===== src/rtl/rll_key_pkg.sv =====
// Shared types and defaults for the RLL key sequencer and related locked-core wrappers.
package rll_key_pkg;

  localparam int unsigned DEF_KEY_WIDTH  = 32;
  localparam int unsigned DEF_WORD_WIDTH = 8;
  localparam int unsigned DEF_OUT_WIDTH  = 32;

  typedef enum logic [2:0] {
    IDLE   = 3'd0,
    FETCH  = 3'd1,
    SETTLE = 3'd2,
    ACTIVE = 3'd3,
    ERROR  = 3'd4
  } state_t;

  function automatic int unsigned nwords(input int unsigned key_w, input int unsigned word_w);
    return key_w / word_w;
  endfunction

endpackage


===== src/rtl/rll_out_gate.sv =====
// Parametric AND-mask of a locked core's primary outputs by an enable.
module rll_out_gate #(
  parameter int unsigned WIDTH = 32
) (
  input  logic             en,
  input  logic [WIDTH-1:0] din,
  output logic [WIDTH-1:0] dout
);

  assign dout = din & {WIDTH{en}};

endmodule


===== src/rtl/rll_key_sequencer.sv =====
// Word-serial key loader for a random-logic-locked core with atomic key apply and output unmask.
// Optional even-parity check on key words when KEY_PARITY_CHECK_EN is defined.
module rll_key_sequencer
  import rll_key_pkg::*;
#(
  parameter int unsigned KEY_WIDTH     = DEF_KEY_WIDTH,
  parameter int unsigned WORD_WIDTH    = DEF_WORD_WIDTH,
  parameter int unsigned OUT_WIDTH     = DEF_OUT_WIDTH,
  parameter int unsigned SETTLE_CYCLES = 2
) (
  input  logic                  clk,
  input  logic                  rst_n,
  input  logic                  start,
  input  logic                  relock,
  input  logic                  kw_valid,
  input  logic [WORD_WIDTH-1:0] kw_data,
  input  logic                  kw_last,
`ifdef KEY_PARITY_CHECK_EN
  input  logic                  kw_parity,
`endif
  output logic                  kw_ready,
  output logic [KEY_WIDTH-1:0]  key_out,
  input  logic [OUT_WIDTH-1:0]  core_out_in,
  output logic [OUT_WIDTH-1:0]  core_out_gated,
  output logic                  key_loaded,
  output logic                  busy,
  output logic                  err
);

  localparam int unsigned NWORDS = nwords(KEY_WIDTH, WORD_WIDTH);
  localparam int unsigned CNT_W  = $clog2(NWORDS) + 1;
  localparam int unsigned SET_W  = $clog2(SETTLE_CYCLES) + 1;

  state_t               state_q, state_d;
  logic [CNT_W-1:0]     cnt_q, cnt_d;
  logic [SET_W-1:0]     settle_q, settle_d;
  logic [KEY_WIDTH-1:0] shadow_q, shadow_d;
  logic [KEY_WIDTH-1:0] key_q, key_d;

  logic                 handshake;
  logic                 last_word;
  logic                 proto_err;
  logic [KEY_WIDTH-1:0] shadow_nxt;

  always_ff @(posedge clk or negedge rst_n) begin
    if (!rst_n) begin
      state_q  <= IDLE;
      cnt_q    <= '0;
      settle_q <= '0;
      shadow_q <= '0;
      key_q    <= '0;
    end else begin
      state_q  <= state_d;
      cnt_q    <= cnt_d;
      settle_q <= settle_d;
      shadow_q <= shadow_d;
      key_q    <= key_d;
    end
  end

  // Shadow with the incoming word merged at the current word slot.
  always_comb begin
    shadow_nxt = shadow_q;
    for (int unsigned i = 0; i < NWORDS; i++) begin
      if (cnt_q == CNT_W'(i)) begin
        shadow_nxt[i*WORD_WIDTH +: WORD_WIDTH] = kw_data;
      end
    end
  end

  assign handshake = kw_valid && (state_q == FETCH);
  assign last_word = (cnt_q == CNT_W'(NWORDS - 1));

`ifdef KEY_PARITY_CHECK_EN
  assign proto_err = (kw_last != last_word) || (kw_parity != (^kw_data));
`else
  assign proto_err = (kw_last != last_word);
`endif

  always_comb begin
    state_d  = state_q;
    cnt_d    = cnt_q;
    settle_d = settle_q;
    shadow_d = shadow_q;
    key_d    = key_q;

    unique case (state_q)
      IDLE, ACTIVE, ERROR: begin
        if (start) begin
          state_d  = FETCH;
          cnt_d    = '0;
          shadow_d = '0;
        end
      end
      FETCH: begin
        if (handshake) begin
          if (proto_err) begin
            state_d  = ERROR;
            cnt_d    = '0;
            shadow_d = '0;
            key_d    = '0;
          end else if (last_word) begin
            // Whole key reaches the core on a single edge.
            state_d  = SETTLE;
            shadow_d = shadow_nxt;
            key_d    = shadow_nxt;
            settle_d = SET_W'(SETTLE_CYCLES - 1);
          end else begin
            shadow_d = shadow_nxt;
            cnt_d    = cnt_q + CNT_W'(1);
          end
        end
      end
      SETTLE: begin
        if (settle_q == '0) begin
          state_d = ACTIVE;
        end else begin
          settle_d = settle_q - SET_W'(1);
        end
      end
      default: begin
        state_d = IDLE;
      end
    endcase

    // Relock overrides everything, including an in-flight handshake.
    if (relock) begin
      state_d  = IDLE;
      cnt_d    = '0;
      settle_d = '0;
      shadow_d = '0;
      key_d    = '0;
    end
  end

  assign kw_ready   = (state_q == FETCH);
  assign busy       = (state_q == FETCH) || (state_q == SETTLE);
  assign key_loaded = (state_q == ACTIVE);
  assign err        = (state_q == ERROR);
  assign key_out    = key_q;

  rll_out_gate #(
    .WIDTH (OUT_WIDTH)
  ) u_out_gate (
    .en   (key_loaded),
    .din  (core_out_in),
    .dout (core_out_gated)
  );

endmodule


===== config.mk =====
export PLATFORM = asap7
export DESIGN_NAME = rll_key_sequencer
export DESIGN_NICKNAME = d
export VERILOG_FILES = /design/src/rtl/rll_key_pkg.sv /design/src/rtl/rll_out_gate.sv /design/src/rtl/rll_key_sequencer.sv
export SDC_FILE = /design/constraint.sdc
export NUM_CORES = 1
export LEC_CHECK = 0
export BUFFER_PORTS_ARGS = -buffer_cell BUFx2_ASAP7_75t_R
export CORE_MARGIN = 1
export CORE_UTILIZATION = 40
export CORNER = BC
export DETAILED_ROUTE_END_ITERATION = 6
export GPL_ROUTABILITY_DRIVEN = 0
export PLACE_DENSITY = 0.67
export REMOVE_ABC_BUFFERS = 1
export SYNTH_ARGS = -nofsm -noshare
export SYNTH_HDL_FRONTEND = slang
export SYNTH_SLANG_ARGS = --single-unit

===== constraint.sdc =====
# times in ps, capacitances in fF
create_clock -name clk -period 523 [get_ports clk]
set_clock_uncertainty 15 [all_clocks]
set_input_delay 104.6 -clock clk [delete_from_list [all_inputs] [get_ports clk]]
set_output_delay 104.6 -clock clk [all_outputs]
set_load 2 [all_outputs]

# Word-level counts from Yosys, hierarchy flattened
# Cells that the tools add are included.
# word_totals
register_bits,72
in_bits,46
# op_classes
n_addsub,2
n_eq_ne,16
n_mux,33
bitwise,1
n_reduce_logical,16
# ops
op,count
2-to-1 mux 32 bit,9
one-hot mux 32 bit (2 select lines),1
2-to-1 mux 3 bit,11
bitwise AND 32 bit,1
2-to-1 mux 8 bit,4
equality test 3 x 2 -> 1 bit (second input constant),4
!= test 3 bit (second input constant),4
2-to-1 mux 2 bit,5
one-hot mux 3 bit (3 select lines),1
nonzero test 3 bit,3
AND reduction 4 bit,2
equality test 3 x 1 -> 1 bit (second input constant),2
zero test 3 bit,2
!= test 3 x 2 -> 1 bit (second input constant),2
one-hot mux 3 bit (2 select lines),1
AND reduction 3 bit,2
AND reduction 5 bit,1
!= test 4 x 2 -> 1 bit (second input constant),1
!= test 4 x 3 -> 1 bit (second input constant),1
one-hot mux 2 bit (2 select lines),1
nonzero test 2 bit,2
adder 3 x 1 -> 3 bit (second input constant),1
equality test 3 bit (second input constant),1
OR reduction 3 bit,1
5 further kinds,5

# Logic depth before layout (Yosys ltp)
# Gate-level depths: netlist (run 1).
# depth
depth_word,7
mapped_depth,7
ltp_nobuf,5

# Modules after synthesis
# Synthesis (run 1) repeated with hierarchy kept, for this count alone.
# hier_totals
hier_cells,384
area_unflattened_um2,52.561
# modules_own_cells
mod,n_inst,cells_each,area_per_inst_um2
rll_key_sequencer,1,349,49.324
rll_out_gate,1,35,3.237

# Worst setup path after synthesis (run 1)
# Ideal clock, no wire load.
# synth_timing
path_type,register -> output
start,register state_q[0]
end,output port core_out_gated[11]
arrival_time_ps,141.1
setup_slack_ps,262.3
path_stages_with_launch,6
cell_sequence,DFFASRHQNx1 > BUFx4f > INVx2 > AND3x1 > BUFx2 > AND2x2
# synth_between
elab_chain_cells,2
# synth_lines
element,line_no,rtl
from (decl),rll_key_sequencer.sv:34,"state_t state_q, state_d;"
from (signal assigned),rll_key_sequencer.sv:53,state_q <= state_d;
equality test 3 x 2 -> 1 bit,rll_key_sequencer.sv:138,assign key_loaded = (state_q == ACTIVE);
via key_loaded,rll_key_sequencer.sv:25,"output logic key_loaded,"
bitwise AND 32 bit,rll_out_gate.sv:10,assign dout = din & {WIDTH{en}};
to (decl),rll_key_sequencer.sv:24,"output logic [OUT_WIDTH-1:0] core_out_gated,"
# The timed path passes the listed nets, and every way through them passes these cells.

# Final worst setup path (run 1)
# layout_timing
start,register state_q[1]
end,output port core_out_gated[3]
# layout_between
elab_chain_cells,2
# layout_lines
element,line_no
equality test 3 x 2 -> 1 bit,rll_key_sequencer.sv:138
bitwise AND 32 bit,rll_out_gate.sv:10
# Every way passes these cells.

==> results of run 1 <==
registers in the layout, summed over array words and instances, names as in the netlist:
signal and flops:
shadow_q 24, state_q 3, settle_q 2, cnt_q 3
key_out 32
Yosys cell counts:
library cell / number
INVx1_ASAP7_75t_R: 72
DFFASRHQNx1_ASAP7_75t_R: 64
AND2x2_ASAP7_75t_R: 58
OR3x1_ASAP7_75t_R: 30
AO32x1_ASAP7_75t_R: 25
OAI21x1_ASAP7_75t_R: 23
OA21x2_ASAP7_75t_R: 21
AO21x1_ASAP7_75t_R: 20
BUFx2_ASAP7_75t_R: 16
AND3x1_ASAP7_75t_R: 11
NOR2x1_ASAP7_75t_R: 8
NAND2x1_ASAP7_75t_R: 7
OR4x1_ASAP7_75t_R: 6
AO32x2_ASAP7_75t_R: 5
AOI21x1_ASAP7_75t_R: 4
BUFx6f_ASAP7_75t_R: 4
OA211x2_ASAP7_75t_R: 4
AND2x4_ASAP7_75t_R: 2
AND4x2_ASAP7_75t_R: 2
AND5x1_ASAP7_75t_R: 2
BUFx3_ASAP7_75t_R: 2
BUFx4f_ASAP7_75t_R: 2
INVx2_ASAP7_75t_R: 2
OR2x2_ASAP7_75t_R: 2
AND3x2_ASAP7_75t_R: 1
AO21x2_ASAP7_75t_R: 1
AO221x2_ASAP7_75t_R: 1
AOI221x1_ASAP7_75t_R: 1
INVx3_ASAP7_75t_R: 1
NAND2x2_ASAP7_75t_R: 1
NOR2x2_ASAP7_75t_R: 1
NOR3x2_ASAP7_75t_R: 1
OR3x2_ASAP7_75t_R: 1
TIEHIx1_ASAP7_75t_R: 1
per-layer routing:
| layer | vias to the layer above | share of wire (%) |
|---|---|---|
| M7 | - | 0 |
| M6 | 0 | 0 |
| M5 | 0 | 6.9 |
| M4 | 104 | 9.2 |
| M3 | 289 | 50 |
| M2 | 2248 | 34 |
| M1 | 1607 | - |
worst register-to-register path, stage by stage, from the launching register on:
cell	delay, ps
DFFASRHQNx1_ASAP7_75t_R	80
NOR2x2_ASAP7_75t_R	26
AND3x2_ASAP7_75t_R	26
OR3x1_ASAP7_75t_R	61
OR4x1_ASAP7_75t_R	46
OAI21x1_ASAP7_75t_R	7
metrics by stage:
stage | total power, mW | hold WS [ps] | worst slack [ps]
finish | 0.452 | 22.9 | 147
global route | 0.470 | 23.7 | 134
CTS | 0.454 | 23.2 | 147
detailed placement | 0.322 | 22.9 | 199
global placement | 0.320 | 22.9 | 204
floorplan | 0.272 | 21.9 | 223
power by group:
part           switching, mW  leakage [nW]  internal, mW
Sequential            0.0157          6.44         0.122
Combinational         0.0991          25.8        0.0837
Clock                 0.0602          1.23        0.0713
Total                  0.175          33.4         0.277
how the worst max path moves through the flow:
stage | to | slack [ps] | from
2_1_floorplan | core_out_gated[0] | 223 | state_q[1]$_DFFE_PN0P_
5_1_grt | core_out_gated[3] | 134 | state_q[0]$_DFFE_PN0P_
3_3_place_gp | core_out_gated[10] | 204 | state_q[0]$_DFFE_PN0P_
4_1_cts | core_out_gated[3] | 147 | state_q[0]$_DFFE_PN0P_
6_report | core_out_gated[3] | 147 | state_q[1]$_DFFE_PN0P_
3_5_place_dp | core_out_gated[10] | 199 | state_q[0]$_DFFE_PN0P_
final cells by class:
| cell class | count | area share [%] |
|---|---|---|
| flip-flops and latches | 64 | 36.5 |
| repair buffers | 113 | 12.4 |
| well taps | 84 | 3.68 |
| tie cells | 64 | 4.21 |
| inverters | 75 | 5.02 |
| multi-input cells | 238 | 35.9 |
| clock buffers | 14 | 2.39 |
logic make-up after synthesis:
| family | synth area share [%] |
|---|---|
| buf+inv | 10.2 |
| other cells | 0.0815 |
| flops | 45.2 |
| compound gates | 21.5 |
| simple gates | 22.9 |
==> metrics.md, run 1 <==
| Metric | Value |
|---|---|
| Outcome | finished clean |
| Library cell used as clock root buffer | BUFx4_ASAP7_75t_R |
| Startpoint-to-endpoint class of the critical path | reg2out |
| Area taken by flip-flops and latches | 24.3 sq um |
| Number of gates resized after cts | 0 |
| Die outline area | ~180 sq um |
| M3 Track Usage GR | approximately 16% |
| Total negative setup slack | 0 ps |
| Syn avg cell area | 0.133 sq um |
| Endpoint class of the critical path | output pin |
| Placement row count | 42 |
| Sum of M4 wire segment lengths after detailed routing | roughly 110 microns |
| Post-synthesis sequential element count | 64 |
| Chain of cells forming the critical path | INVx3 > AND3x1 > AND2x2 > BUFx2 |
| Slowest stage delay, CP | roughly 76 ps |
| Worst vdd ir | 1.71 mV |
| Detailed-route wire length | approximately 1200 microns |
| Number of cells on the worst reg-to-reg path | 5 |
| Final Cycle Share | between 70% and 80% |
| Commonest non-fill, non-tap cells in the layout | BUFx2_ASAP7_75t_R, INVx1_ASAP7_75t_R, DFFASRHQNx1_ASAP7_75t_R, TIEHIx1_ASAP7_75t_R, AND2x2_ASAP7_75t_R |
| Number of max-capacitance violations reported | 0 |
| Effective utilization at floorplan | between 40% and 50% |
| Worst setup SP type | flop |
| Fill cell count | 716 |
| Share of Yosys cell area claimed by the top area cell type | 45.2% |
| Routed wirelength normalized by instance count | between 1.5 and 2 microns |
| Post CTS Setup Buffer Count | 0 |
| Cts hold-fix bufs | 0 |
| All-Layer GR Usage | under 10% |
| Register-to-register path setup slack | 247 ps |
| Total power per unit cell area | about 6800 mW/mm^2 |
| Clk slew on worst S/H paths | 14 ps |
| Final std cells w/o fill | around 650 |
| Latest clock arrival within the worst-skew pair | around 45 ps |
| Launch instance of the worst min-delay path | key_out[13]$_DFFE_PN0P_ |
| Global-route track usage on M2 | 17.4% |
| Global-route track usage on M4 | about 2.1% |
| Reg2reg start | cnt_q[1]$_DFFE_PN0P_ |
| Distinct cells, synth | 34 |
| CTS tree | done |
| Wire length of the first global-routing pass | about 1900 microns |
| Class of the tightest hold or removal check | reg2reg |
| HPWL after detailed placement | between 800 and 900 microns |
| Library cell contributing the largest single delay on the critical path | AND3x1_ASAP7_75t_R |
| DRC | 0 |
| Crit path required time | roughly 400 ps |
| Setup repair after global routing missed its margin | no |
| Worst-Margin Slew | ~210 ps |
| ANT cells | 0 |
| Number of vias per cell after detailed routing | 6.52 |
| CTS HTree Levels | 3 |
| Pin count of the biggest net entering global routing | 65 |
| Overall die width | ~14 microns |
| # placed instances | ~640 |
| Fin area | between 60 and 70 sq um |
| FMAX | 2.66 GHz |
| Clock sink count | 64 |
| CTS Buffer Depth | 2 |
| Number of setup violations in the final report | 0 |
| 1st-iter DRT viols | 78 |
| Fraction of final layout cells with drive strength greater than 1 | between 40% and 50% |
| Min Tclk post-route | 376 ps |
| Signal arrival time at the worst endpoint | about 260 ps |
| Count of nets after finishing | just over 600 |
| Util after Layout | 51.0% |
| Top cells by area in the synthesized netlist | DFFASRHQNx1_ASAP7_75t_R, AND2x2_ASAP7_75t_R, INVx1_ASAP7_75t_R |
| FF-to-FF End | key_out[15]$_DFFE_PN0P_ |
| Share of synthesized area occupied by flip-flops and latches | 45.2% |
| Grt peak-use layer | M2 |
| M3 routed wirelength | between 500 and 600 microns |
| Number of optimization iterations in the first detailed-route pass | 4 |
| Hold-critical path endpoint | key_out[13]$_DFFE_PN0P_ |
| Most frequent standard cell in the layout excluding fill and tap cells | BUFx2_ASAP7_75t_R |
| Final Hold Fails | 0 |
| Pins over their slew limit | 0 |
| Number of routed nets with antenna violations | 0 |
| Synthesized instance count | 402 |
| Input/output buffers | roughly 110 |
| Area of the core | approximately 130 sq um |
| Logic depth of the worst setup path including buffers | 4 |
| Total of warnings raised by yosys | 1 |
| Kind of cell with the highest combined delay on the critical path | simple AND/OR/NAND/NOR gates |
| Area of the multi-input gates | about 24 sq um |
| Post-synthesis instance area | 53.7 sq um |
| Library cell with the largest summed area after synthesis | DFFASRHQNx1_ASAP7_75t_R |
| Number of clock buffers inserted by TritonCTS | 9 |
| CP Buf/Inv Count | 2 |
| WL M2 | about 410 microns |
| Height of the chip | between 10 and 15 microns |
| Layout Area Growth over Synthesis | 24.0% |
| Via count of the first global-routing pass | 3977 |
| Vias | 4248 |
| Number of cells on the worst hold path | 1 |
| Count of boundary I/O pins | approximately 110 |
| P_leak | 33.4 nW |
| Critical path peak fanout | 33 |
| Cell area after placement | 64.9 sq um |
| Total global routing overflow | 0 |
| Worst slew slack as a fraction of its limit | 33.6% |
(Power assumes the default switching activity.)
==> run 2, diff against run 1 <==
ABC_AREA = 1   (was not set)
clock period = 340 ps   (was 523 ps; I/O delays follow)
==> metrics.md, run 2 <==
| Metric | Value |
|---|---|
| Register-to-register path setup slack | 63 ps (-184 ps) |
| ANT cells | 0 (unchanged) |
| Sum of M4 wire segment lengths after detailed routing | 115 microns (+4.5%) |
| Number of setup violations in the final report | 0 (unchanged) |
| P_leak | 44.1 nW (+32%) |
| CTS Buffer Depth | 2 (unchanged) |
| Count of boundary I/O pins | 114 (unchanged) |
| Routed wirelength normalized by instance count | 1.76 microns (-4.4%) |
| Top cells by area in the synthesized netlist | DFFASRHQNx1_ASAP7_75t_R, OAI21x1_ASAP7_75t_R, NAND2x1_ASAP7_75t_R |
| Cts hold-fix bufs | 0 (unchanged) |
| Latest clock arrival within the worst-skew pair | 47 ps (+2 ps) |
| Outcome | finished clean |
| Min Tclk post-route | between 300 and 400 ps |
| Setup repair after global routing missed its margin | no |
| Pins over their slew limit | 0 (unchanged) |
| Commonest non-fill, non-tap cells in the layout | BUFx2_ASAP7_75t_R, OAI21x1_ASAP7_75t_R, NAND2x1_ASAP7_75t_R |
| Effective utilization at floorplan | 40.9% (-0.26 points) |
| Clk slew on worst S/H paths | 17 ps (+3 ps) |
| Fill cell count | 960 (+34%) |
| Slowest stage delay, CP | 81 ps (+5 ps) |
| FMAX | 3.09 GHz |
| Library cell with the largest summed area after synthesis | DFFASRHQNx1_ASAP7_75t_R |
| Detailed-route wire length | 1460 microns (+22%) |
| Number of optimization iterations in the first detailed-route pass | 3 (-1) |
| DRC | 0 (unchanged) |
| Worst vdd ir | 4.53 mV (+170%) |
| Signal arrival time at the worst endpoint | 241 ps (-16 ps) |
| Total of warnings raised by yosys | 1 (unchanged) |
| Number of max-capacitance violations reported | 0 (unchanged) |
| Syn avg cell area | 0.129 sq um (-3.6%) |
| Post-synthesis instance area | 72.4 sq um (+35%) |
| Reg2reg start | state_q[0]$_DFFE_PN0P_ |
| Worst-case hold slack | 17.3 ps (-5.54 ps) |
| Post CTS Setup Buffer Count | 0 (unchanged) |
| Vias | 5203 (+22%) |
| Leading cell types by count after synthesis | OAI21x1_ASAP7_75t_R, NAND2x1_ASAP7_75t_R, INVx1_ASAP7_75t_R |
| Number of clock buffers inserted by TritonCTS | 9 (unchanged) |
| Most frequent cell after synthesis | OAI21x1_ASAP7_75t_R |
| Total global routing overflow | 0 (unchanged) |
| Via count of the first global-routing pass | 5127 (+29%) |
| Total power per unit cell area | 11100 mW/mm^2 (+63%) |
| Share of synthesized registers carrying an async set or reset | 100% (unchanged) |
| Fraction of final layout cells with drive strength greater than 1 | 24.8% (-16 points) |
| Synthesized instance count | 563 (+40%) |
| All-Layer GR Usage | 7.61% (-0.60 points) |
| CTS tree | done |
| Area of the core | 177 sq um (+36%) |
| Input/output buffers | 113 (unchanged) |
| Most frequent standard cell in the layout excluding fill and tap cells | BUFx2_ASAP7_75t_R |
| Chain of cells forming the critical path | INVx2 > BUFx3 > AND3x1 > BUFx2 |
| Number of routed nets with antenna violations | 0 (unchanged) |
| Overall die width | 15.5 microns (+14%) |
| Total negative setup slack | 0 ps (unchanged) |
| Worst-Margin Slew | 157 ps (-55.6 ps) |
| Final Cycle Share | between 90 and 100% |
| WL M2 | 555 microns (+36%) |
| Share of synthesized area occupied by flip-flops and latches | 37.7% (-7.5 points) |
| Count of nets after finishing | 772 (+26%) |
| Util after Layout | 48.2% (-2.8 points) |
| Die outline area | 239 sq um (+30%) |
| PnR Total Power | 946 uW (+110%) |
| Placement row count | 49 (+17%) |
| Height of the chip | 15.5 microns (+14%) |
| Critical path peak fanout | 32 (-3.0%) |
| M3 routed wirelength | 710 microns (+19%) |
| Endpoint class of the critical path | output pin |
| Library cell used as clock root buffer | BUFx4_ASAP7_75t_R |
| Wire length of the first global-routing pass | 2410 microns (+27%) |
| FF-to-FF End | shadow_q[19]$_DFFE_PN0P_ |
| Post-synthesis sequential element count | 72 (+13%) |
| Number of gates resized after cts | 0 (unchanged) |
| 1st-iter DRT viols | 89 (+14%) |
| Number of cells on the worst reg-to-reg path | 6 (+1) |
| Main flop type after synthesis | DFFASRHQNx1_ASAP7_75t_R |
| Final Hold Fails | 0 (unchanged) |
| Worst setup SP type | flop |
| Pin count of the biggest net entering global routing | 45 (-31%) |
| Crit path required time | 257 ps (-146 ps) |
| Clock sink count | 72 (+13%) |
| Distinct cells, synth | 27 (-21%) |
| Layout Area Growth over Synthesis | 17.8% |
| HPWL after detailed placement | 1060 microns (+20%) |
| Share of Yosys cell area claimed by the top area cell type | 37.7% (-7.5 points) |
| CTS HTree Levels | 3 (unchanged) |
| Class of the tightest hold or removal check | in2async |
| Library cell contributing the largest single delay on the critical path | DFFASRHQNx1_ASAP7_75t_R |
| Worst slew slack as a fraction of its limit | 51.0% (+17 points) |
| Number of vias per cell after detailed routing | 6.28 (-3.7%) |
| Startpoint-to-endpoint class of the critical path | reg2out |
run 2: cell families after synthesis:
family,after synthesis,synth area share [%]
AOI/OAI and AO/OA,164,24.9
xor gates and xnor gates,1,0.221
buffers and inverters,118,10.5
DFF,72,37.7
other,1,0.0604
and+or+nand+nor,207,26.7
run 2: worst max path at each step:
stage / endpoint / slack [ps] / cells after the start / startpoint
after floorplan: shadow_q[0]$_DFFE_PN0P_ / -106 / 4 / state_q[0]$_DFFE_PN0P_
after global placement: shadow_q[19]$_DFFE_PN0P_ / 54 / 7 / relock
after detailed placement: shadow_q[11]$_DFFE_PN0P_ / 52 / 7 / relock
after CTS: core_out_gated[14] / 16 / 4 / state_q[0]$_DFFE_PN0P_
after global routing: core_out_gated[21] / 6 / 4 / state_q[0]$_DFFE_PN0P_
final: core_out_gated[14] / 16 / 4 / state_q[0]$_DFFE_PN0P_
run 2: worst max-delay path: cells and delay by family, from the launching register on:
family	cells	cell delay, ps
simple gates	1	24
buf+inv	3	80
flops	1	81
run 2: area by class of cell:
cell class / instances / area [sq um] / share of cell area [%]
Multi-Input combinational cell: 372 / 37.5 / 43.9
Clock inverter: 3 / 0.248 / 0.290
Inverter: 78 / 3.44 / 4.03
Timing Repair Buffer: 121 / 9.11 / 10.7
Tie cell: 72 / 3.15 / 3.69
Sequential cell: 72 / 27.3 / 32.0
Tap cell: 98 / 2.86 / 3.35
Clock buffer: 13 / 1.74 / 2.03
run 2: where the power goes:
part	total, mW	leakage, nW	internal, mW	switching (mW)
clock	0.251	1.63	0.134	0.118
combinational	0.456	35.3	0.117	0.338
sequential	0.239	7.23	0.212	0.0273
run 2: per-layer routing:
layer  share of wire [%]  vias to the layer above  GRT usage [%]
M7                     0                        -              0
M6                     0                        0              0
M5                   5.2                        0           3.27
M4                   7.9                       82           1.73
M3                    49                      292           15.1
M2                    38                     2792           17.1
M1                     -                     2037              -
run 2: per-stage QoR:
stage	std cells	cell area [sq um]	setup WS, ps
floorplan	594	71.4	-106
global placement	813	83.3	54.4
detailed placement	813	83.3	51.7
CTS	829	85.3	16.5
global route	829	85.3	5.69
finish	829	85.3	16.5
==> run 3, diff against run 2 <==
CORE_UTILIZATION = 45   (was 40)
PLACE_DENSITY = 0.73   (was 0.67)
==> metrics.md, run 3 (synthesis gave the netlist of run 2 again) <==
| Metric | Value |
|---|---|
| Overall die width | 14.7 microns (-5.0%) |
| CTS Buffer Depth | 2 (unchanged) |
| All-Layer GR Usage | 8.34% (+0.73 points) |
| # placed instances | 811 (-0.25%) |
| Latest clock arrival within the worst-skew pair | 49 ps (about the same) |
| Final Cycle Share | 95.3% (+0.15 points) |
| Pins over their slew limit | 0 (unchanged) |
| Cts hold-fix bufs | 0 (unchanged) |
| Signal arrival time at the worst endpoint | 241 ps (about the same) |
| 1st-iter DRT viols | 121 (+36%) |
| Count of nets after finishing | 776 (+0.52%) |
| Class of the tightest hold or removal check | in2async |
| FMAX | 3.09 GHz (-0.15%) |
| Total power per unit cell area | 10700 mW/mm^2 (-3.7%) |
| Wire length of the first global-routing pass | 2330 microns (-3.6%) |
| Sum of M4 wire segment lengths after detailed routing | 114 microns (-0.87%) |
| Setup slack at placement | 58.6 ps (+6.86 ps) |
| Effective utilization at floorplan | 46.1% (+5.3 points) |
| CTS tree | done |
| Die outline area | 216 sq um (-9.7%) |
| Number of gates resized after cts | 0 (unchanged) |
| Worst slew slack as a fraction of its limit | 61.6% (+11 points) |
| P_leak | 44.0 nW (-0.42%) |
| Clk slew on worst S/H paths | 18 ps (about the same) |
| Switching power summed over all nets | 495 uW (+2.3%) |
| DRC | 0 (unchanged) |
| Area of the multi-input gates | 37.5 sq um (unchanged) |
| Chain of cells forming the critical path | INVx2 > BUFx3 > AND3x1 > BUFx2 |
| Fill cell count | 871 (-9.3%) |
| Share of power burned in combinational logic | 51.1% (+2.9 points) |
| Clock group share of total power | 22.7% (-3.9 points) |
| CTS HTree Levels | 3 (unchanged) |
| Worst-case hold slack | 22.4 ps (+5.07 ps) |
| Setup repair after global routing missed its margin | no |
| Clock sink count | 72 (unchanged) |
| Part of the power in registers | 26.3% (+1.0 points) |
| Slack of the critical path | 16.0 ps (-0.493 ps) |
| Total global routing overflow | 0 (unchanged) |
| Slowest stage delay, CP | 82 ps (about the same) |
| Final std cells w/o fill | 827 (-0.24%) |
| M3 routed wirelength | 717 microns (+0.99%) |
| Area taken by flip-flops and latches | 27.3 sq um (unchanged) |
| Pin count of the biggest net entering global routing | 38 (-16%) |
| Outcome | finished clean |
| Crit path required time | 257 ps (about the same) |
| Fraction of final layout cells with drive strength greater than 1 | 25.2% (+0.41 points) |
| Internal power contribution | 415 uW (-10%) |
| Critical path peak fanout | 33 (+3.1%) |
| Endpoint class of the critical path | output pin |
| Number of setup violations in the final report | 0 (unchanged) |
| WL M2 | 527 microns (-5.0%) |
| Most frequent standard cell in the layout excluding fill and tap cells | BUFx2_ASAP7_75t_R |
| Area of the core | 157 sq um (-11%) |
| Detailed-route wire length | 1450 microns (-0.62%) |
| Placement row count | 46 (-6.1%) |
| Sw Share | 54.4% (+3.3 points) |
| Startpoint-to-endpoint class of the critical path | reg2out |
| Height of the chip | 14.7 microns (-5.0%) |
| Final Hold Fails | 0 (unchanged) |
| Worst setup SP type | flop |
| Library cell used as clock root buffer | BUFx4_ASAP7_75t_R |
| Routed wirelength normalized by instance count | 1.75 microns (-0.38%) |
| Number of clock buffers inserted by TritonCTS | 9 (unchanged) |
| Total negative setup slack | 0 ps (unchanged) |
| Via count of the first global-routing pass | 5004 (-2.4%) |
| Number of cells on the worst reg-to-reg path | 7 (+1) |
| Layout Area Growth over Synthesis | 17.5% |
| Count of boundary I/O pins | 114 (unchanged) |
| Number of vias per cell after detailed routing | 6.34 (+1.0%) |
| Post CTS Setup Buffer Count | 0 (unchanged) |
| Input/output buffers | 113 (unchanged) |
| Number of max-capacitance violations reported | 0 (unchanged) |
| Vias | 5243 (+0.77%) |
| Library cell contributing the largest single delay on the critical path | DFFASRHQNx1_ASAP7_75t_R |
| HPWL after detailed placement | 1060 microns (-0.38%) |
| ANT cells | 0 (unchanged) |
| Worst vdd ir | 3.95 mV (-13%) |
| Min Tclk post-route | 324 ps (+0.493 ps) |
| Worst-Margin Slew | 123 ps (-33.8 ps) |
| Commonest non-fill, non-tap cells in the layout | BUFx2_ASAP7_75t_R, OAI21x1_ASAP7_75t_R, NAND2x1_ASAP7_75t_R |
| Number of routed nets with antenna violations | 0 (unchanged) |
| Number of optimization iterations in the first detailed-route pass | 4 (+1) |
## run 3: cell count changes in the layout (fill, tap and decap cells not counted), moves of 2 or more
| cell | before | now |
|---|---|---|
| BUFx12_ASAP7_75t_R | 2 | 0 |
| BUFx3_ASAP7_75t_R | 5 | 8 |
| BUFx8_ASAP7_75t_R | 2 | 0 |
| INVx5_ASAP7_75t_R | 0 | 2 |
## run 3: power groups by stage
stage               combinational, mW  sequential [mW]  clock (mW)
detailed placement              0.464            0.245           0
floorplan                       0.355            0.242           0
global placement                0.459            0.244           0
global route                    0.484            0.240       0.219
CTS                             0.465            0.239       0.208
finish                          0.464            0.239       0.206
## run 3: final timing paths
path | from | to | slack [ps]
worst max-delay path | state_q[0]$_DFFE_PN0P_ | core_out_gated[0] | 16
worst min-delay path | rst_n | key_out[7]$_DFFE_PN0P_ | 22
worst max register to register | state_q[0]$_DFFE_PN0P_ | shadow_q[18]$_DFFE_PN0P_ | 63
worst min register to register | settle_q[1]$_DFFE_PN0P_ | settle_q[1]$_DFFE_PN0P_ | 28
max in group asynchronous | rst_n | state_q[2]$_DFFE_PN0P_ | 215
min in group clk | settle_q[1]$_DFFE_PN0P_ | settle_q[1]$_DFFE_PN0P_ | 28
## run 3: per-stage QoR
step	instance area [sq um]	utilization, %	power [mW]
after global placement	83.6	53.3	0.703
after detailed placement	83.6	53.3	0.709
final	85.1	54.2	0.909
after floorplan	71.4	-	0.597
after CTS	85.1	54.2	0.912
after global routing	85.1	54.2	0.943
## run 3: worst max-delay path: cells and delay by family, from the launching register on
kind,cells,cell delay (ps)
buffers and inverters,3,75
DFF,1,82
and+or+nand+nor,1,25
## run 3: per-layer routing
metal / vias up / track usage [%] / part of all wire (%)
M3: 251 / 16.9 / 49
M4: 82 / 1.86 / 7.9
M5: 0 / 3.72 / 6.1
M6: 0 / 0 / 0
M7: - / 0 / 0
M2: 2865 / 18.3 / 36
M1: 2045 / - / -
## run 3: area by class of cell
| type | count | share of cell area (%) |
|---|---|---|
| repair buffers | 125 | 11.2 |
| inverters | 78 | 4.04 |
| clock buffers | 10 | 1.17 |
| well taps | 92 | 3.15 |
| flip-flops and latches | 72 | 32.1 |
| tie cells | 72 | 3.70 |
| multi-input cells | 372 | 44.1 |
| clock inverters | 6 | 0.617 |
